Note: the PDK is modified. The flow below ran on IHP SG13G2 with a modified .lib file, in which the cells' delays, pin capacitances and power were randomly rescaled. The results are therefore not those of the original IHP SG13G2. The other PDK files (.lef, .gds, wire RC) are unchanged.

`config.mk`:
```
export PLATFORM = ihp-sg13g2
export DESIGN_NAME = argmax_seg7_classifier
export DESIGN_NICKNAME = d
export VERILOG_FILES = /design/src/rtl/argmax_seg7_classifier.sv
export SDC_FILE = /design/constraint.sdc
export NUM_CORES = 1
export LEC_CHECK = 0
export ABC_AREA = 0
export BUFFER_PORTS_ARGS = -buffer_cell sg13g2_buf_4
export CAP_MARGIN = 10
export CORE_ASPECT_RATIO = 2
export CORE_MARGIN = 25
export CORE_UTILIZATION = 50
export DETAILED_ROUTE_END_ITERATION = 6
export GPL_ROUTABILITY_DRIVEN = 0
export LIB_FILES = /design/modified/sg13g2_stdcell_typ_1p20V_25C.lib
export PLACE_DENSITY = 0.8
export SYNTH_ARGS = -nofsm -noshare
export SYNTH_HDL_FRONTEND = slang
export SYNTH_SLANG_ARGS = --single-unit
```
`constraint.sdc`:
```
create_clock -name clk -period 2.2 [get_ports clk]
set_input_delay 0.44 -clock clk [delete_from_list [all_inputs] [get_ports clk]]
set_output_delay 0.44 -clock clk [all_outputs]
set_load 0.01 [all_outputs]
```
`src/rtl/argmax_seg7_classifier.sv`:
```
// Output stage of the digit classifier. It takes one frame of signed class
// scores over a valid/ready stream and finds the argmax. It latches the
// winning index and score, and shows the index on a 7-segment display.
module argmax_seg7_classifier #(
  parameter int N_CLASSES      = 10,
  parameter int SCORE_W        = 16,
  parameter bit SEG_ACTIVE_LOW = 1'b0
) (
  input  logic                      clk,
  input  logic                      rst,
  input  logic                      s_valid,
  output logic                      s_ready,
  input  logic signed [SCORE_W-1:0] s_score,
  input  logic                      s_last,
  output logic                      cls_valid,
  output logic [3:0]                cls_idx,
  output logic signed [SCORE_W-1:0] cls_score,
  output logic                      cls_err,
  output logic [7:0]                n_results,
  output logic                      busy,
  output logic [6:0]                segments
);

  localparam int              IDX_W     = 4;
  localparam logic [IDX_W-1:0] LAST_IDX = IDX_W'(N_CLASSES - 1);
  localparam logic [6:0]      SEG_DASH  = 7'h40;
  localparam logic [6:0]      SEG_BLANK = SEG_ACTIVE_LOW ? 7'h7F : 7'h00;

  typedef enum logic [1:0] {
    IDLE   = 2'd0,
    ACCUM  = 2'd1,
    RESULT = 2'd2
  } state_t;

  // Active-high segment pattern {g,f,e,d,c,b,a} for a hex digit.
  function automatic logic [6:0] seg_encode(input logic [3:0] digit);
    logic [6:0] pattern;
    case (digit)
      4'h0:    pattern = 7'h3F;
      4'h1:    pattern = 7'h06;
      4'h2:    pattern = 7'h5B;
      4'h3:    pattern = 7'h4F;
      4'h4:    pattern = 7'h66;
      4'h5:    pattern = 7'h6D;
      4'h6:    pattern = 7'h7D;
      4'h7:    pattern = 7'h07;
      4'h8:    pattern = 7'h7F;
      4'h9:    pattern = 7'h6F;
      4'hA:    pattern = 7'h77;
      4'hB:    pattern = 7'h7C;
      4'hC:    pattern = 7'h39;
      4'hD:    pattern = 7'h5E;
      4'hE:    pattern = 7'h79;
      default: pattern = 7'h71;
    endcase
    return pattern;
  endfunction

  // A common-anode display needs every segment inverted.
  function automatic logic [6:0] seg_polarity(input logic [6:0] raw);
    return SEG_ACTIVE_LOW ? ~raw : raw;
  endfunction

  state_t                    state_q, state_d;
  logic signed [SCORE_W-1:0] best_q;
  logic [IDX_W-1:0]          best_idx_q;
  logic [IDX_W-1:0]          cnt_q;

  logic                      accept;
  logic                      take_beat;
  logic                      frame_end;
  logic                      frame_err;
  logic [IDX_W-1:0]          beat_idx;
  logic [IDX_W-1:0]          cand_idx;
  logic signed [SCORE_W-1:0] cand_score;

  assign s_ready   = (state_q != RESULT);
  assign busy      = (state_q == ACCUM);
  assign cls_valid = (state_q == RESULT);

  assign accept   = s_valid && s_ready;
  assign beat_idx = (state_q == IDLE) ? '0 : cnt_q;

  // The first beat of a frame always wins. Later beats win only on a strict
  // signed greater-than, so ties keep the lower index.
  assign take_beat  = (state_q == IDLE) || (s_score > best_q);
  assign cand_score = take_beat ? s_score  : best_q;
  assign cand_idx   = take_beat ? beat_idx : best_idx_q;

  // A frame ends on the first of s_last or the last class slot. It is clean
  // only when both happen on the same beat.
  assign frame_end = accept && (s_last || (beat_idx == LAST_IDX));
  assign frame_err = !(s_last && (beat_idx == LAST_IDX));

  // State register.
  always_ff @(posedge clk) begin
    // NOTE: sequential state uses non-blocking assignments so every register
    // samples pre-edge values, whatever order the blocks are evaluated in.
    if (rst) state_q <= IDLE;
    else     state_q <= state_d;
  end

  // Next-state logic. RESULT lasts exactly one cycle.
  always_comb begin
    // NOTE: the default comes first, so every path assigns state_d and no latch
    // is inferred.
    state_d = state_q;
    case (state_q)
      IDLE: begin
        if (accept) state_d = frame_end ? RESULT : ACCUM;
      end
      ACCUM: begin
        if (frame_end) state_d = RESULT;
      end
      RESULT:  state_d = IDLE;
      default: state_d = IDLE;
    endcase
  end

  // Running maximum and beat counter. They hold while s_valid is low.
  always_ff @(posedge clk) begin
    if (rst) begin
      best_q     <= '0;
      best_idx_q <= '0;
      cnt_q      <= '0;
    end else if (accept) begin
      best_q     <= cand_score;
      best_idx_q <= cand_idx;
      cnt_q      <= beat_idx + 1'b1;
    end
  end

  // Result registers. They load on the edge that enters RESULT and then hold.
  always_ff @(posedge clk) begin
    if (rst) begin
      cls_idx   <= '0;
      cls_score <= '0;
      cls_err   <= 1'b0;
      n_results <= '0;
      segments  <= SEG_BLANK;
    end else if (frame_end) begin
      cls_idx   <= cand_idx;
      cls_score <= cand_score;
      cls_err   <= frame_err;
      n_results <= n_results + 8'd1;
      segments  <= seg_polarity(frame_err ? SEG_DASH : seg_encode(cand_idx));
    end
  end

endmodule

```
`ihp-sg13g2_excerpts/config.mk`:
```
# Excerpt of ihp-sg13g2/config.mk
# The design's config.mk overrides what is set with ?=.
export DONT_USE_CELLS += \
sg13g2_lgcp_1 \
sg13g2_sighold \
sg13g2_slgcp_1 \
sg13g2_dfrbp_2
export CORE_MARGIN ?= 17.5
export PLACE_DENSITY ?= 0.65
export MIN_ROUTING_LAYER    ?= Metal2
export MAX_ROUTING_LAYER    ?= Metal5
```
`ihp-sg13g2_excerpts/tech.lef`:
```
# Excerpt of ihp-sg13g2/lef/sg13g2_tech.lef
LAYER Metal2
  TYPE ROUTING ;
  DIRECTION VERTICAL ;
  PITCH 0.48 ;
  WIDTH 0.20 ;
END Metal2
LAYER Metal3
  TYPE ROUTING ;
  DIRECTION HORIZONTAL ;
  PITCH 0.42 ;
  WIDTH 0.20 ;
END Metal3
LAYER Metal4
  TYPE ROUTING ;
  DIRECTION VERTICAL ;
  PITCH 0.48 ;
  WIDTH 0.20 ;
END Metal4
LAYER Metal5
  TYPE ROUTING ;
  DIRECTION HORIZONTAL ;
  PITCH 0.42 ;
  WIDTH 0.20 ;
END Metal5
# Excerpt of ihp-sg13g2/lef/sg13g2_stdcell.lef
SITE CoreSite
  CLASS CORE ;
  SIZE 0.48 BY 3.78 ;
END CoreSite
```
`ihp-sg13g2_excerpts/setRC.tcl`:
```
# Excerpt of ihp-sg13g2/setRC.tcl
# Resistance in kohm and capacitance in pF, per um of wire. Final timing uses extracted values instead.
set_layer_rc -layer Metal2 -resistance 2.53519E-03 -capacitance 1.69121E-04
set_layer_rc -layer Metal3 -resistance 1.54329E-03 -capacitance 1.82832E-04
set_layer_rc -layer Metal4 -resistance 6.31424E-04 -capacitance 1.66454E-04
set_layer_rc -layer Metal5 -resistance 6.84051E-04 -capacitance 8.57431E-05
set_wire_rc -signal -resistance 2.07259E-03 -capacitance 1.73072E-04
set_wire_rc -clock -resistance 2.48603E-03 -capacitance 1.44812E-04
```
`ihp-sg13g2_excerpts/modified/cells.lib`:
```
/* modified .lib: these are not the original PDK's values */
/* Excerpt of the modified library that the flow read. It holds, for a selection of cell families,
   the type with the most total area after synthesis of run 1. It also covers part of the worst
   setup path after layout of run 1. Delay tables are given for some arcs of that path, cut to the
   rows and columns near its slews and loads. Where several tables fit an arc's edges, the slowest
   sets its delay; tables that set no delay on this path are left out. Further tables are examples,
   with their first few index points only. Everything else is left out. */
/* /design/modified/sg13g2_stdcell_typ_1p20V_25C.lib (modified) */
library (sg13g2_stdcell_typ_1p20V_25C) {
  delay_model : table_lookup;
  capacitive_load_unit (1,pf);
  leakage_power_unit : "1pW";
  time_unit : "1ns";
  voltage_unit : "1V";
  nom_voltage : 1.2;
  power_lut_template (POWER_7x7ds1) {
    variable_1 : input_transition_time;
    variable_2 : total_output_net_capacitance;
  }
  lu_table_template (TIMING_DELAY_7x7ds1) {
    variable_1 : input_net_transition;
    variable_2 : total_output_net_capacitance;
  }
  power_lut_template (passive_POWER_7x1ds1) {
    variable_1 : input_transition_time;
  }
  cell (sg13g2_a21oi_1) {
    area : 9.072;
    cell_leakage_power : 103.029;
    pin (Y) {
      direction : "output";
      function : "!((A1*A2)+B1)";
      max_capacitance : 0.3;
    }
    pin (A1) {
      direction : "input";
      capacitance : 0.00253169;
    }
    pin (A2) {
      direction : "input";
      capacitance : 0.00256157;
    }
    pin (B1) {
      direction : "input";
      capacitance : 0.00241776;
    }
  }
  cell (sg13g2_a221oi_1) {
    area : 14.5152;
    pin (Y) {
      direction : "output";
      function : "!((A1*A2)+(B1*B2)+C1)";
      max_capacitance : 0.3;
      timing () {
        related_pin : "B2";
        timing_sense : negative_unate;
        timing_type : combinational;
        when : "(A1 * !A2 * B1 * !C1)";
        cell_rise (TIMING_DELAY_7x7ds1) {
          index_1 ("0.0186, 0.0966, 0.174");
          index_2 ("0.001, 0.0234, 0.039");
          values ( \
            "0.080502, 0.230175, 0.333115", \
            "0.1022, 0.253192, 0.356382", \
            "0.118117, 0.273256, 0.376571" \
          );
        }
      }
    }
    pin (A1) {
      direction : "input";
      capacitance : 0.0024919;
    }
    pin (A2) {
      direction : "input";
      capacitance : 0.00252207;
    }
    pin (B1) {
      direction : "input";
      capacitance : 0.00245661;
    }
    pin (B2) {
      direction : "input";
      capacitance : 0.0025373;
    }
    pin (C1) {
      direction : "input";
      capacitance : 0.00239896;
    }
  }
  cell (sg13g2_and3_1) {
    area : 12.7008;
    cell_leakage_power : 85.064;
    pin (X) {
      direction : "output";
      function : "(A*B*C)";
      max_capacitance : 0.3;
      timing () {
        related_pin : "C";
        timing_sense : positive_unate;
        timing_type : combinational;
        cell_rise (TIMING_DELAY_7x7ds1) {
          index_1 ("0.0186, 0.0966, 0.174");
          index_2 ("0.0234, 0.039, 0.0648");
          values ( \
            "0.212206, 0.264692, 0.350008", \
            "0.247533, 0.299903, 0.385314", \
            "0.273995, 0.326665, 0.412152" \
          );
        }
      }
    }
    pin (A) {
      direction : "input";
      capacitance : 0.00230751;
    }
    pin (B) {
      direction : "input";
      capacitance : 0.00228811;
    }
    pin (C) {
      direction : "input";
      capacitance : 0.00229546;
    }
  }
  cell (sg13g2_buf_1) {
    area : 7.2576;
    cell_leakage_power : 66.1902;
    pin (X) {
      direction : "output";
      function : "A";
      max_capacitance : 0.3;
    }
    pin (A) {
      direction : "input";
      capacitance : 0.00258026;
    }
  }
  cell (sg13g2_buf_4) {
    area : 14.5152;
    pin (X) {
      direction : "output";
      function : "A";
      max_capacitance : 1.2;
      timing () {
        related_pin : "A";
        timing_sense : positive_unate;
        timing_type : combinational;
        cell_fall (TIMING_DELAY_7x7ds1) {
          index_1 ("0.0186, 0.0966");
          index_2 ("0.001, 0.0936");
          values ( \
            "0.0468334, 0.0949845", \
            "0.0748838, 0.123791" \
          );
        }
      }
    }
    pin (A) {
      direction : "input";
      capacitance : 0.00422045;
    }
  }
  cell (sg13g2_dfrbpq_1) {
    area : 48.9888;
    cell_leakage_power : 250.153;
    pin (Q) {
      direction : "output";
      function : "IQ";
      max_capacitance : 0.3;
      timing () {
        related_pin : "CLK";
        timing_sense : non_unate;
        timing_type : rising_edge;
        cell_rise (TIMING_DELAY_7x7ds1) {
          index_1 ("0.0186, 0.0966");
          index_2 ("0.001, 0.0234, 0.039");
          values ( \
            "0.128176, 0.181676, 0.217195", \
            "0.158984, 0.212956, 0.24857" \
          );
        }
      }
    }
    pin (CLK) {
      direction : "input";
      capacitance : 0.00282507;
      internal_power () {
        rise_power (passive_POWER_7x1ds1) {
          index_1 ("0.0186, 0.0966");
          values ( \
            "0.00718042, 0.00692933" \
          );
        }
      }
    }
    pin (D) {
      direction : "input";
      capacitance : 0.00144801;
    }
    pin (RESET_B) {
      direction : "input";
      capacitance : 0.00518839;
    }
    ff (IQ,IQN) {
      clear : "RESET_B'";
      clocked_on : "CLK";
      next_state : "D";
    }
  }
  cell (sg13g2_inv_1) {
    area : 5.4432;
    cell_leakage_power : 51.6626;
    pin (Y) {
      direction : "output";
      function : "!(A)";
      max_capacitance : 0.3;
      timing () {
        related_pin : "A";
        timing_sense : negative_unate;
        timing_type : combinational;
        cell_rise (TIMING_DELAY_7x7ds1) {
          index_1 ("0.0186, 0.0966, 0.174");
          index_2 ("0.001, 0.0234");
          values ( \
            "0.0180969, 0.0747093", \
            "0.0350534, 0.112094", \
            "0.0435242, 0.141706" \
          );
        }
      }
    }
    pin (A) {
      direction : "input";
      capacitance : 0.00278143;
    }
  }
  cell (sg13g2_mux2_1) {
    area : 18.144;
    cell_leakage_power : 115.779;
    pin (X) {
      direction : "output";
      function : "(!S*A0)+(S*A1)";
      max_capacitance : 0.3;
      timing () {
        related_pin : "A0";
        timing_sense : positive_unate;
        timing_type : combinational;
        cell_rise (TIMING_DELAY_7x7ds1) {
          index_1 ("0.0186, 0.0966, 0.174");
          index_2 ("0.001, 0.0234");
          values ( \
            "0.0730967, 0.138437", \
            "0.105955, 0.171603", \
            "0.128315, 0.194789" \
          );
        }
      }
      internal_power () {
        related_pin : "S";
        rise_power (POWER_7x7ds1) {
          index_1 ("0.0186, 0.0966, 0.174");
          index_2 ("0.001, 0.0234");
          values ( \
            "0.00599067, 0.00624186", \
            "0.00593038, 0.00616884", \
            "0.00590979, 0.00610152" \
          );
        }
      }
    }
    pin (A0) {
      direction : "input";
      capacitance : 0.00244688;
    }
    pin (A1) {
      direction : "input";
      capacitance : 0.00253846;
    }
    pin (S) {
      direction : "input";
      capacitance : 0.00444427;
    }
  }
  cell (sg13g2_nand2_1) {
    area : 7.2576;
    cell_leakage_power : 63.3716;
    pin (Y) {
      direction : "output";
      function : "!(A*B)";
      max_capacitance : 0.3;
    }
    pin (A) {
      direction : "input";
      capacitance : 0.00265506;
    }
    pin (B) {
      direction : "input";
      capacitance : 0.00273987;
    }
  }
  cell (sg13g2_nand4_1) {
    area : 10.8864;
    pin (Y) {
      direction : "output";
      function : "!(A*B*C*D)";
      max_capacitance : 0.3;
      timing () {
        related_pin : "A";
        timing_sense : negative_unate;
        timing_type : combinational;
        cell_fall (TIMING_DELAY_7x7ds1) {
          index_1 ("0.174, 0.3294, 0.6408");
          index_2 ("0.001, 0.0234");
          values ( \
            "0.0833965, 0.248251", \
            "0.105013, 0.297516", \
            "0.136684, 0.37586" \
          );
        }
      }
    }
    pin (A) {
      direction : "input";
      capacitance : 0.00264135;
    }
    pin (B) {
      direction : "input";
      capacitance : 0.00276951;
    }
    pin (C) {
      direction : "input";
      capacitance : 0.00278674;
    }
    pin (D) {
      direction : "input";
      capacitance : 0.00275939;
    }
  }
  cell (sg13g2_nor2_1) {
    area : 7.2576;
    cell_leakage_power : 65.5096;
    pin (Y) {
      direction : "output";
      function : "!(A+B)";
      max_capacitance : 0.3;
      internal_power () {
        related_pin : "B";
        rise_power (POWER_7x7ds1) {
          index_1 ("0.0186, 0.0966");
          index_2 ("0.001, 0.0234, 0.039");
          values ( \
            "0.00208262, 0.00247215, 0.00247449", \
            "0.00200484, 0.002236, 0.00226911" \
          );
        }
      }
    }
    pin (A) {
      direction : "input";
      capacitance : 0.00237173;
    }
    pin (B) {
      direction : "input";
      capacitance : 0.00227687;
    }
  }
  cell (sg13g2_nor4_2) {
    area : 21.7728;
    pin (Y) {
      direction : "output";
      function : "!(A+B+C+D)";
      max_capacitance : 0.6;
      timing () {
        related_pin : "B";
        timing_sense : negative_unate;
        timing_type : combinational;
        cell_rise (TIMING_DELAY_7x7ds1) {
          index_1 ("0.0186, 0.0966");
          index_2 ("0.001, 0.0468, 0.078");
          values ( \
            "0.0968258, 0.3469, 0.514808", \
            "0.119913, 0.371196, 0.53944" \
          );
        }
      }
    }
    pin (A) {
      direction : "input";
      capacitance : 0.00449193;
    }
    pin (B) {
      direction : "input";
      capacitance : 0.00445938;
    }
    pin (C) {
      direction : "input";
      capacitance : 0.00442421;
    }
    pin (D) {
      direction : "input";
      capacitance : 0.0043165;
    }
  }
  cell (sg13g2_o21ai_1) {
    area : 9.072;
    cell_leakage_power : 81.0496;
    pin (Y) {
      direction : "output";
      function : "!((A1+A2)*B1)";
      max_capacitance : 0.3;
      timing () {
        related_pin : "A1";
        timing_sense : negative_unate;
        timing_type : combinational;
        cell_rise (TIMING_DELAY_7x7ds1) {
          index_1 ("0.0186, 0.0966");
          index_2 ("0.001, 0.0234");
          values ( \
            "0.0828835, 0.277297", \
            "0.118232, 0.31748" \
          );
        }
      }
    }
    pin (A1) {
      direction : "input";
      capacitance : 0.00293325;
    }
    pin (A2) {
      direction : "input";
      capacitance : 0.00290632;
    }
    pin (B1) {
      direction : "input";
      capacitance : 0.00279238;
    }
  }
  cell (sg13g2_or3_1) {
    area : 12.7008;
    cell_leakage_power : 98.7576;
    pin (X) {
      direction : "output";
      function : "(A+B+C)";
      max_capacitance : 0.3;
      timing () {
        related_pin : "A";
        timing_sense : positive_unate;
        timing_type : combinational;
        cell_rise (TIMING_DELAY_7x7ds1) {
          index_1 ("0.0186, 0.0966, 0.174, 0.3294");
          index_2 ("0.001, 0.0234");
          values ( \
            "0.0806955, 0.165246", \
            "0.131802, 0.216846", \
            "0.166549, 0.252958", \
            "0.217558, 0.307181" \
          );
        }
      }
    }
    pin (A) {
      direction : "input";
      capacitance : 0.00225698;
    }
    pin (B) {
      direction : "input";
      capacitance : 0.00219904;
    }
    pin (C) {
      direction : "input";
      capacitance : 0.00209068;
    }
  }
  cell (sg13g2_tiehi) {
    area : 7.2576;
    cell_leakage_power : 42.3883;
    pin (L_HI) {
      direction : "output";
      function : "1";
    }
  }
  cell (sg13g2_xnor2_1) {
    area : 14.5152;
    cell_leakage_power : 105.174;
    pin (Y) {
      direction : "output";
      function : "!(A^B)";
      max_capacitance : 0.3;
      timing () {
        related_pin : "A";
        timing_sense : non_unate;
        timing_type : combinational;
        cell_rise (TIMING_DELAY_7x7ds1) {
          index_1 ("0.0186, 0.0966");
          index_2 ("0.001, 0.0234, 0.039");
          values ( \
            "0.0669072, 0.22929, 0.339907", \
            "0.100783, 0.268857, 0.379921" \
          );
        }
      }
    }
    pin (A) {
      direction : "input";
      capacitance : 0.00601532;
    }
    pin (B) {
      direction : "input";
      capacitance : 0.00544449;
    }
  }
}
```
(results with the modified .lib)
* Word level (Yosys, flattened, before mapping)
Memory sizes are Yosys's and may differ from the RTL's.
Cells that the tools add are included.
** Storage, ports and cells
- Bits in registers :: 62
- Bits of input ports :: 20
- Logic and storage cells :: 35
- Output and inout port bits :: 39
- Memory bits (read-only) :: 112
- Memories kept :: 1
** Cells by class
- Mux-type cells :: 8
- Add/sub/neg operators :: 2
- Reduce and logical (&&, ||, !) cells :: 8
- Equality and inequality tests :: 6
- $lt $le $gt $ge :: 1
** Memories
- (no name shown) :: words 16, width 7, read ports 1, clocked after memory_dff 0, write ports 0, RTL line 38 : case (digit)
** Operator list (number)
- greater-than comparator 16 bit :: 1
- 2-to-1 mux 16 bit :: 1
- adder 8 x 1 -> 8 bit, second input constant :: 1
- 2-to-1 mux 4 bit :: 2
- 2-to-1 mux 7 bit :: 1
- 2-to-1 mux 2 bit :: 3
- adder 4 x 1 -> 4 bit, second input constant :: 1
- equality test 4 bit, second input constant :: 1
- inequality test 2 bit, second input constant :: 2
- case mux 2 bit (2 select lines) :: 1
- logical AND 1 bit :: 3
- equality test 2 x 1 -> 1 bit, second input constant :: 1
- equality test 2 bit, second input constant :: 1
- zero test 2 bit :: 1
- logical OR 1 bit :: 2
- inequality test 2 x 1 -> 1 bit, second input constant :: 1
- AND reduction 2 bit :: 1
- zero test 1 bit :: 1

* Longest topological paths before layout
Gate-level depths: netlist of run 1.
- Depth after elaboration :: 8
- Depth in mapped cells :: 14

* Worst setup path after synthesis of run 1
OpenSTA, ideal clock, no wires.
- Kind :: input to register
- Start point :: input s_score[14]
- End point :: register segments[1]
- Path slack :: 0.493 ns
- Arrival time :: 1.605 ns
- Setup time :: 0.102 ns
- Buffers on the path :: 2
- Stages :: 11
- Required time :: 2.098 ns
- Path through :: nor2b_2 or3_1 nor4_2 nand4_1 a221oi_1 buf_2 or3_2 and3_1 buf_4 and2_1 o21ai_1
** Between the ends
- Word-level cells in the longest chain between the ends :: 5
** RTL lines
- start: declaration :: RTL line 13 : input logic signed [SCORE_W-1:0] s_score,
- greater-than comparator 16 bit :: RTL line 86 : assign take_beat = (state_q == IDLE) || (s_score > best_q);
- logical OR 1 bit :: RTL line 86
- 2-to-1 mux 4 bit :: RTL line 88 : assign cand_idx = take_beat ? beat_idx : best_idx_q;
- memory read (16 x 7 bit)
- 2-to-1 mux 7 bit :: RTL line 146 : segments <= seg_polarity(frame_err ? SEG_DASH : seg_encode(cand_idx));
- end signal: assignment :: RTL line 146
- end: declaration :: RTL line 21 : output logic [6:0] segments
No other way between the ends.
A chain may end at the register's enable or synchronous reset.

* Final worst setup path of run 1
- Start point :: input s_score[14]
- End point :: register segments[3]
Same word-level chain as after synthesis.

* Use of the excerpt's cells after synthesis of run 1
** Cells by type
- dfrbpq_1 :: number 62, area 3037.3 um^2
- nor2_1 :: number 64, area 464.5 um^2
- mux2_1 :: number 25, area 453.6 um^2
- nand2_1 :: number 56, area 406.4 um^2
- a21oi_1 :: number 37, area 335.7 um^2
- o21ai_1 :: number 22, area 199.6 um^2
- buf_1 :: number 20, area 145.2 um^2
- xnor2_1 :: number 10, area 145.2 um^2
- a221oi_1 :: number 7, area 101.6 um^2
- buf_4 :: number 7, area 101.6 um^2
- nand4_1 :: number 9, area 98.0 um^2
- and3_1 :: number 6, area 76.2 um^2
- or3_1 :: number 4, area 50.8 um^2
- inv_1 :: number 8, area 43.5 um^2
- nor4_2 :: number 1, area 21.8 um^2
- tiehi :: number 1, area 7.3 um^2
- types not in the excerpt (21) :: number 131, area 1329.8 um^2
- all cells :: number 470, area 7017.9 um^2

* Slew, load and delay along the final worst setup path of run 1
Extracted parasitics: loads include the wires, and delays are computed at the effective capacitance, not at the whole load.
** Launch
- Kind :: input to register
- Input arrival :: 0.4400 ns
** Arcs
- buf_4 :: pins A to X, transitions fall to fall, input wire delay 0.0001 ns, input slew 0.0003 ns, load 0.0135 pF, arc delay 0.0466 ns
- nor2b_2 :: pins B_N to Y, transitions fall to fall, input wire delay 0.0002 ns, input slew 0.0182 ns, load 0.0100 pF, arc delay 0.0742 ns
- or3_1 :: pins C to X, transitions fall to fall, input wire delay 0.0001 ns, input slew 0.0294 ns, load 0.0102 pF, arc delay 0.1842 ns
- nor4_2 :: pins B to Y, transitions fall to rise, input wire delay 0.0001 ns, input slew 0.0682 ns, load 0.0165 pF, arc delay 0.1964 ns
- nand4_1 :: pins A to Y, transitions rise to fall, input wire delay 0.0003 ns, input slew 0.1787 ns, load 0.0091 pF, arc delay 0.1439 ns
- a221oi_1 :: pins B2 to Y, transitions fall to rise, input wire delay 0.0001 ns, input slew 0.1229 ns, load 0.0215 pF, arc delay 0.2472 ns
- or3_2 :: pins C to X, transitions rise to rise, input wire delay 0.0004 ns, input slew 0.2437 ns, load 0.0110 pF, arc delay 0.2113 ns
- and3_1 :: pins C to X, transitions rise to rise, input wire delay 0.0001 ns, input slew 0.0546 ns, load 0.0319 pF, arc delay 0.2565 ns
- or3_1 :: pins A to X, transitions rise to rise, input wire delay 0.0004 ns, input slew 0.1672 ns, load 0.0038 pF, arc delay 0.1743 ns
- nand3_1 :: pins B to Y, transitions rise to fall, input wire delay 0.0000 ns, input slew 0.0397 ns, load 0.0024 pF, arc delay 0.0566 ns
** End of the path
- Arrival time :: 2.0330 ns
- Required time :: 2.3242 ns
- Path slack :: 0.2912 ns

(results with the modified .lib)
==> metrics.txt, run 1 <==
outcome complete, but fails checks; failing checks fanout limit; Final ANT Viol Nets 0; Ports slightly below 60; DRT Wirelength 14,430 µm; vias between 3,000 and 4,000; slew margin rel. between 80 and 90%; reg2reg start best_q[10]$_SDFFE_PP0P_; FILL cells between 700 and 800; most frequent cells in the layout 64 x nor2_1, 62 x dfrbpq_1, 62 x tiehi; area share of the largest cell type after synthesis 43.28%; CP endpoint kind register; pins over their fanout limit 1; layout cell share with drive strength beyond 1 between 10 and 15%; wire length on Metal4 between 1000 and 1500 µm; CP arrival around 2.0 ns; CP Max Fanout 8; LEAKAGE roughly 230 nW; GRT Util Overall between 7 and 8%; Max Clock Freq between 500 and 600 MHz; Min-Delay Path Class reg2reg; kind of critical path in2reg; WP data required 2.32 ns; Power Dens Cells around 280 nW/µm²; DR WL Metal3 4895 µm; DR vias/cell roughly 5.8; Critical R2R Capture segments[3]$_SDFFE_PP0P_; Avg Cell Area, Syn ~15 µm²; DRT Metal2 WL slightly above 8000 µm; Tmin final 1.909 ns; Clock Sinks 62; Worst R2R Setup Slack about 0.4 ns; worst slew pin tran between 0.3 and 0.4 ns; period utilization between 80% and 90%; Detailed Routing Iterations Pass 1 4; WL per Instance between 20 and 25 µm; CP Launch Point s_score[14]; cts repair resizes 0; worst skew pair latency 0.23 ns; sequential share of the synthesized area a little over two fifths; vias in the first global route ~3,500; synthesized area ~7000 µm²; row count 43; max-cap violation count 0; Combinational Power Share 10.6%; Setup TNS 0 ns; aggregate global routing overflow 0; ant diodes 0; commonest non-fill, non-tap cell in the layout nor2_1; YS warnings 1; Clock Skew about 0.0069 ns; largest area contributor in the netlist dfrbpq_1; clock power share a little under half; Seq pwr share 42.6%; hpwl dp roughly 12,000 µm; Tap Count 0; CTS tree built; Placeable Area about 13,000 µm²; root buffer selected by CTS buf_8; Sw Share roughly 25%; Hold Crit Start cls_idx[1]$_SDFFE_PP0P_; Die Wd roughly 130 µm; largest net degree at the start of global routing 17; Netlist cell types 37; Die Y between 200 and 250 µm; register clock-pin slew on the reported worst setup and hold paths ~0.02 ns; Post-CTS Setup Inserts 0; Area contributors post-synth dfrbpq_1 43%, nor2_1 6.6%, mux2_1 6.5%; Max Buffers Root-to-Sink 2; # setup viols final 0; drt drc 0; unrepaired setup endpoints after global routing no; Seq cells post-synth 62; Final Hold Vio Count 0; dpl ws slightly above 0.07 ns; Port-buffer cells 58; Hold-fix buffers, CTS 0; initial antenna violation count 0; first-iteration detailed-routing DRC count about 250; P_int around 1.9 mW; Die ar. a little under 30,000 µm²; synth-to-layout area growth 27.77%; Cells after Synth 470; startpoint types input pin; setup ws final just under 0.3 ns; H-tree depth 4; final max-slew violation count 0; VDD IR max 0.002790 V; Num CTS Buffers 17; reg2reg path depth 9; Hold EP cls_idx[1]$_SDFFE_PP0P_; Fin Hold WS ~0.24 ns; Post-Route Utilization between 60% and 70%; Sw Pwr ~0.62 mW; number of stages on the worst hold path 2; Final Net Count between 600 and 700; Initial Util between 50% and 60%; Placement Cell Area between 8000 and 9000 µm²; design area ~9000 µm²; first-pass GRT wire length 22,650 µm
==> worst max-delay path, stage by stage <==
cell and delay (ns):
buf_4 0.05, nor2b_2 0.07, or3_1 0.18, nor4_2 0.20, nand4_1 0.14, a221oi_1 0.25
or3_2 0.21, and3_1 0.26, or3_1 0.17, nand3_1 0.06
==> sequential cells by signal, summed over array words and instances (netlist names) <==
name and flops:
best_idx_q 4, best_q 16, cls_err 1, cls_idx 4
cls_score 16, cnt_q 4, n_results 8, segments 7
state_q 2
==> cells by family after synthesis <==
| logic type | synth area share, % |
|---|---|
| XOR/XNOR | 3.102 |
| AO/OA/AOI/OAI | 10.44 |
| multiplexers | 6.748 |
| AND/OR/NAND/NOR | 30.15 |
| flip-flops | 43.28 |
| buffers and inverters | 6.179 |
| other | 0.1034 |
==> routing by layer <==
metal | up-vias | track usage [%]
Metal5 | - | 0
Metal2 | 1543 | 20.35
Metal1 | 1853 | -
Metal3 | 134 | 8.816
Metal4 | 2 | 0.5752
==> power groups by stage <==
stage               sequential (mW)  clock, mW  combinational (mW)
floorplan                      1.06          0               0.179
global placement               1.06          0               0.255
detailed placement             1.06          0               0.261
CTS                            1.06       1.18               0.262
global route                   1.06       1.23               0.296
finish                         1.06       1.16               0.264
==> final cells by class <==
type                    count  area, µm²  share of cell area (%)
clock buffers              19      767.5                   8.559
multi-input cells         361       3540                   39.48
inverters                   8      43.55                  0.4856
tie cells                  62      450.0                   5.018
flip-flops and latches     62       3037                   33.87
repair buffers             97       1129                   12.59
==> worst max path at each step <==
stage,to,slack [ns],cells after the start
after floorplan,segments[1]$_SDFFE_PP0P_,0.49,11
after global placement,segments[3]$_SDFFE_PP0P_,0.16,10
after CTS,segments[3]$_SDFFE_PP0P_,0.31,10
final,segments[3]$_SDFFE_PP0P_,0.29,10
after detailed placement,segments[3]$_SDFFE_PP0P_,0.07,10
after global routing,segments[3]$_SDFFE_PP0P_,0.17,10
==> cell usage after synthesis (all sizes together) <==
cell and count:
nand3 17, and4 1, nor3 23, and2 6, a221oi 7, a21o 3
buf 38, nor2b 17, mux2 26, dfrbpq 62, nor4 5, nand2 56
o21ai 22, or4 1, and3 6, inv 8, nor2 66, or2 6
nand2b 27, or3 5, a21oi 38, tiehi 1, a22oi 4, nand4 9
xor2 5, xnor2 10, nand3b 1
==> stage by stage <==
step	std cells	power, mW
2_1_floorplan	531	1.238
3_5_place_dp	590	1.323
3_3_place_gp	590	1.316
5_1_grt	609	2.583
4_1_cts	609	2.496
6_report	609	2.483
(Power assumes the default switching activity.)
==> run 2: changes to the inputs <==
- CORE_MARGIN: 25 -> default
- CTS_BUF_LIST: default -> sg13g2_buf_2
(results with the modified .lib)
==> metrics.txt, run 2 (synthesis gave the netlist of run 1 again) <==
outcome complete, but fails checks; failing checks fanout limit; Die ar. 24,060 µm² (-17%); first-iteration detailed-routing DRC count 194 (-23%); Initial Util 52.00% (unchanged); # setup viols final 0 (unchanged); slew margin rel. 87.96% (+0.75 points); GRT Util Overall 8.228% (+1.1 points); Final Hold Vio Count 0 (unchanged); GRT busiest layer Metal2; worst slew pin tran 0.3019 ns (-0.01875 ns); Final Net Count 626 (-0.48%); Port-buffer cells 58 (unchanged); placed cells 587 (-0.51%); Setup TNS 0 ns (unchanged); Metal3 usage 9.391% (+0.57 points); Tap Count 0 (unchanged); Num CTS Buffers 17 (unchanged); root buffer selected by CTS buf_2; H-tree depth 4 (unchanged); Metal2 Use GR 24.33% (+4.0 points); Max Clock Freq 527.9 MHz (+0.76%); synth-to-layout area growth 18.95%; CP endpoint kind register; Worst R2R Setup Slack 0.35 ns (-0.04 ns); vias in the first global route 3,445 (-1.3%); ant diodes 0 (unchanged); WP data required 2.34 ns (+0.02 ns); WL per Instance 23.06 µm (-2.7%); CP arrival 2.03 ns (about the same); unrepaired setup endpoints after global routing no; Die Y 202.6 µm (-6.9%); first-pass GRT wire length 21,960 µm (-3.1%); biggest regs best_q (16), cls_score (16), n_results (8); kind of critical path in2reg; worst skew pair latency 0.24 ns (about the same); Non-Filler Instances 606 (-0.49%); DR vias/cell 5.843 (+0.75%); Clock Sinks 62 (unchanged); Detailed Routing Iterations Pass 1 5 (+1); Placeable Area 13,500 µm² (unchanged); aggregate global routing overflow 0 (unchanged); Slowest-stage cell, CP a221oi_1; VDD IR max 0.002577 V (-7.6%); period utilization 86.11% (-0.65 points); CTS tree built; Final ANT Viol Nets 0 (unchanged); Hold-fix buffers, CTS 0 (unchanged); Min-Delay Path Class reg2reg; Tmin final 1.894 ns (-0.01441 ns); startpoint types input pin; DRT Wirelength 13,980 µm (-3.1%); largest net degree at the start of global routing 17 (unchanged); hpwl dp 11,440 µm (-2.8%); delay of the slowest critical-path stage 0.25 ns (about the same); Clock Skew 0.007750 ns (+0.0008569 ns); CP Max Fanout 8 (unchanged); GRT Metal4 Usage 0.9725% (+0.40 points); final max-slew violation count 0 (unchanged); Ports 59 (unchanged); cts repair resizes 0 (unchanged); CP most frequent cell nand4_1; drt drc 0 (unchanged); Post-Route Utilization 61.85% (-4.6 points); row count 43 (unchanged); Max Buffers Root-to-Sink 2 (unchanged); Post-CTS Setup Inserts 0 (unchanged); CP Cell Sequence buf_4, xnor2_1, nand4_1, nor4_2, nand4_1, a221oi_1, or3_2, and3_1, or3_1, nand3_1; LEAKAGE 244.1 nW (+5.2%); Die Wd 118.8 µm (-11%); max-cap violation count 0 (unchanged); most frequent cells in the layout 64 x nor2_1, 62 x dfrbpq_1, 62 x tiehi; vias 3,541 (+0.25%); commonest non-fill, non-tap cell in the layout nor2_1; pins over their fanout limit 1 (unchanged); initial antenna violation count 0 (unchanged); Power Dens Cells 201.6 nW/µm² (-27%); layout cell share with drive strength beyond 1 14.19% (-0.094 points); register clock-pin slew on the reported worst setup and hold paths 0.04 ns (+0.02 ns)
[run 2: cell types whose count changed in the layout (fill, tap and decap cells not counted)]
cell / delta
buf_16: -16
buf_2: +16
buf_1: -2
buf_8: -1
[run 2: cell type report]
type | count | area [µm²]
fill | 778 | 5149
multi-input combinational | 361 | 3540
sequential | 62 | 3037
timing repair buffer | 94 | 1105
tie | 62 | 450.0
clock buffer | 19 | 172.4
inverter | 8 | 43.55
[run 2: final timing paths]
| check | start | end | cells after the start |
|---|---|---|---|
| max reg2reg | best_q[9]$_SDFFE_PP0P_ | segments[3]$_SDFFE_PP0P_ | 9 |
| min | cls_idx[1]$_SDFFE_PP0P_ | cls_idx[1]$_SDFFE_PP0P_ | 2 |
| min reg2reg | cls_idx[1]$_SDFFE_PP0P_ | cls_idx[1]$_SDFFE_PP0P_ | 2 |
| max | s_score[9] | segments[3]$_SDFFE_PP0P_ | 10 |
[run 2: per-layer routing]
metal | routed length [µm] | vias up
Metal5 | 0 | -
Metal4 | 1057 | 0
Metal3 | 4521 | 144
Metal2 | 8398 | 1554
Metal1 | - | 1843
[run 2: through the flow]
| stage | power, mW | setup WS, ns | hold slack (ns) | area, µm² |
|---|---|---|---|---|
| 2_1_floorplan | 1.238 | 0.4927 | 0.2226 | 7461 |
| 3_3_place_gp | 1.313 | 0.2186 | 0.2360 | 8176 |
| 3_5_place_dp | 1.321 | 0.07495 | 0.2373 | 8176 |
| 4_1_cts | 1.695 | 0.3260 | 0.2460 | 8348 |
| 5_1_grt | 1.778 | 0.2242 | 0.2553 | 8348 |
| 6_report | 1.683 | 0.3056 | 0.2434 | 8348 |
[run 2: worst max-delay path, delay by kind of cell]
| family | cells | cell delay, ns |
|---|---|---|
| AOI/OAI and AO/OA | 1 | 0.25 |
| xor gates and xnor gates | 1 | 0.10 |
| buffers and inverters | 1 | 0.06 |
| and+or+nand+nor | 7 | 1.17 |
[run 2: report_power, final]
group	internal (mW)	switching (mW)	total, mW
sequential	1.03	0.0237	1.05
combinational	0.107	0.153	0.261
clock	0.110	0.261	0.371
==> run 3: changes to the inputs <==
- CORE_MARGIN: default -> 25
- PLACE_DENSITY: 0.8 -> 0.73
- SKIP_LAST_GASP: default -> 1
(results with the modified .lib)
==> metrics.txt, run 3 (synthesis gave the netlist of run 1 again) <==
outcome complete, but fails checks; failing checks fanout limit; ant diodes 0 (unchanged); hpwl dp 11,760 µm (+2.8%); Placement Cell Area 8168 µm² (about the same); vias 3,493 (-1.4%); CTS tree built; period utilization 83.29% (-2.8 points); Ports 59 (unchanged); row count 43 (unchanged); Max Clock Freq 545.7 MHz (+3.4%); Worst Setup EP segments[1]$_SDFFE_PP0P_; GRT Util Overall 7.033% (-1.2 points); Tap Count 0 (unchanged); CP Max Fanout 8 (unchanged); slew margin rel. 87.88% (about the same); worst skew pair latency 0.25 ns (about the same); Die ar. 29,100 µm² (+21%); drt drc 0 (unchanged); Die Wd 133.8 µm (+13%); clock power share 22.0% (about the same); Tmin final 1.832 ns (-0.06204 ns); placed cells 586 (-0.17%); CP endpoint kind register; CP arrival 1.97 ns (-0.06 ns); final max-slew violation count 0 (unchanged); P_int 1.245 mW (about the same); Seq pwr share 62.5% (about the same); worst slew pin tran 0.3039 ns (+0.002087 ns); design area 8341 µm² (about the same); dpl ws 0.1293 ns (+0.05436 ns); WP data required 2.34 ns (about the same); Worst R2R Setup Slack 0.43 ns (+0.08 ns); CP Launch Point s_score[14]; pins over their fanout limit 1 (unchanged); startpoint types input pin; synth-to-layout area growth 18.85% (about the same); Hold-fix buffers, CTS 0 (unchanged); FILL cells 763 (-1.9%); kind of critical path in2reg; first-pass GRT wire length 22,560 µm (+2.8%); initial antenna violation count 0 (unchanged); LEAKAGE 246.1 nW (+0.80%); Final Hold Vio Count 0 (unchanged); Clock Skew 0.008803 ns (+0.001052 ns); Die Y 217.6 µm (+7.4%); Setup TNS 0 ns (unchanged); reg2reg path depth 9 (unchanged); first-iteration detailed-routing DRC count 319 (+64%); Final ANT Viol Nets 0 (unchanged); Min-Delay Path Class reg2reg; Sw Pwr 0.4368 mW (-0.24%); Max Buffers Root-to-Sink 2 (unchanged); cts repair resizes 0 (unchanged); max-cap violation count 0 (unchanged); root buffer selected by CTS buf_2; DR vias/cell 5.774 (-1.2%); vias in the first global route 3,458 (+0.38%); Power Dens Cells 201.6 nW/µm² (about the same); Sw Share 25.97% (-0.043 points); most frequent cells in the layout 64 x nor2_1, 62 x dfrbpq_1, 62 x tiehi; Combinational Power Share 15.5% (about the same); Post-CTS Setup Inserts 0 (unchanged); Port-buffer cells 58 (unchanged); Critical R2R Capture n_results[7]$_SDFFE_PP0P_; Fin Hold WS 0.2465 ns (+0.003128 ns); Non-Filler Instances 605 (-0.17%); reg2reg start state_q[1]$_SDFFE_PP0P_; largest net degree at the start of global routing 17 (unchanged); VDD IR max 0.002692 V (+4.5%); H-tree depth 4 (unchanged); # setup viols final 0 (unchanged); Initial Util 52.00% (unchanged); Final Net Count 625 (-0.16%); Detailed Routing Iterations Pass 1 4 (-1); commonest non-fill, non-tap cell in the layout nor2_1; WL per Instance 23.84 µm (+3.3%); Clock Sinks 62 (unchanged); biggest regs best_q (16), cls_score (16), n_results (8); setup ws final 0.3677 ns (+0.06204 ns); Placeable Area 13,500 µm² (unchanged); unrepaired setup endpoints after global routing no; aggregate global routing overflow 0 (unchanged); DRT Wirelength 14,420 µm (+3.2%); Num CTS Buffers 17 (unchanged); register clock-pin slew on the reported worst setup and hold paths 0.05 ns (about the same); layout cell share with drive strength beyond 1 14.21% (+0.023 points)
## run 3: changes by cell type in the layout (fill, tap and decap cells not counted)
cell	delta
buf_1	-1
## run 3: stage by stage
stage	util (%)	power, mW
final	61.80	1.682
after detailed placement	60.52	1.322
after global routing	61.80	1.776
after global placement	60.52	1.318
after CTS	61.80	1.698
after floorplan	-	1.238
## run 3: cell type report
type	count	area (µm²)	share of cell area (%)
clock buffers	19	172.4	2.067
inverters	8	43.55	0.5221
multi-input cells	361	3540	42.44
flip-flops and latches	62	3037	36.42
tie cells	62	450.0	5.395
repair buffers	93	1098	13.16
## run 3: worst min path at each step
stage / startpoint / end / slack (ns) / cells past startpoint
6_report: cls_score[15]$_SDFFE_PP0P_ / cls_score[15]$_SDFFE_PP0P_ / 0.25 / 2
5_1_grt: cls_score[15]$_SDFFE_PP0P_ / cls_score[15]$_SDFFE_PP0P_ / 0.26 / 2
4_1_cts: cls_idx[2]$_SDFFE_PP0P_ / cls_idx[2]$_SDFFE_PP0P_ / 0.25 / 2
3_5_place_dp: cls_score[15]$_SDFFE_PP0P_ / cls_score[15]$_SDFFE_PP0P_ / 0.24 / 2
3_3_place_gp: cls_idx[1]$_SDFFE_PP0P_ / cls_idx[1]$_SDFFE_PP0P_ / 0.23 / 2
2_1_floorplan: state_q[1]$_SDFFE_PP0P_ / state_q[0]$_SDFFE_PP0P_ / 0.22 / 1
## run 3: power by group through the flow
stage / combinational, mW / sequential (mW) / clock, mW
3_5_place_dp: 0.260 / 1.06 / 0
6_report: 0.261 / 1.05 / 0.371
5_1_grt: 0.293 / 1.05 / 0.429
2_1_floorplan: 0.179 / 1.06 / 0
4_1_cts: 0.261 / 1.05 / 0.387
3_3_place_gp: 0.257 / 1.06 / 0
## run 3: metal layers
layer | routed length [µm] | part of all wire [%] | up-vias | global-route usage [%]
Metal1 | - | - | 1841 | -
Metal2 | 8473 | 59 | 1529 | 20.01
Metal3 | 5096 | 35 | 121 | 8.853
Metal4 | 848 | 5.9 | 2 | 0.5130
Metal5 | 2 | 0.014 | - | 0
## run 3: worst max-delay path: stages
cell,delay [ns]
buf_4,0.05
nor2b_2,0.08
or3_1,0.18
nor4_2,0.16
nand4_1,0.12
a221oi_1,0.23
or3_2,0.22
and3_1,0.26
and2_1,0.15
o21ai_1,0.09
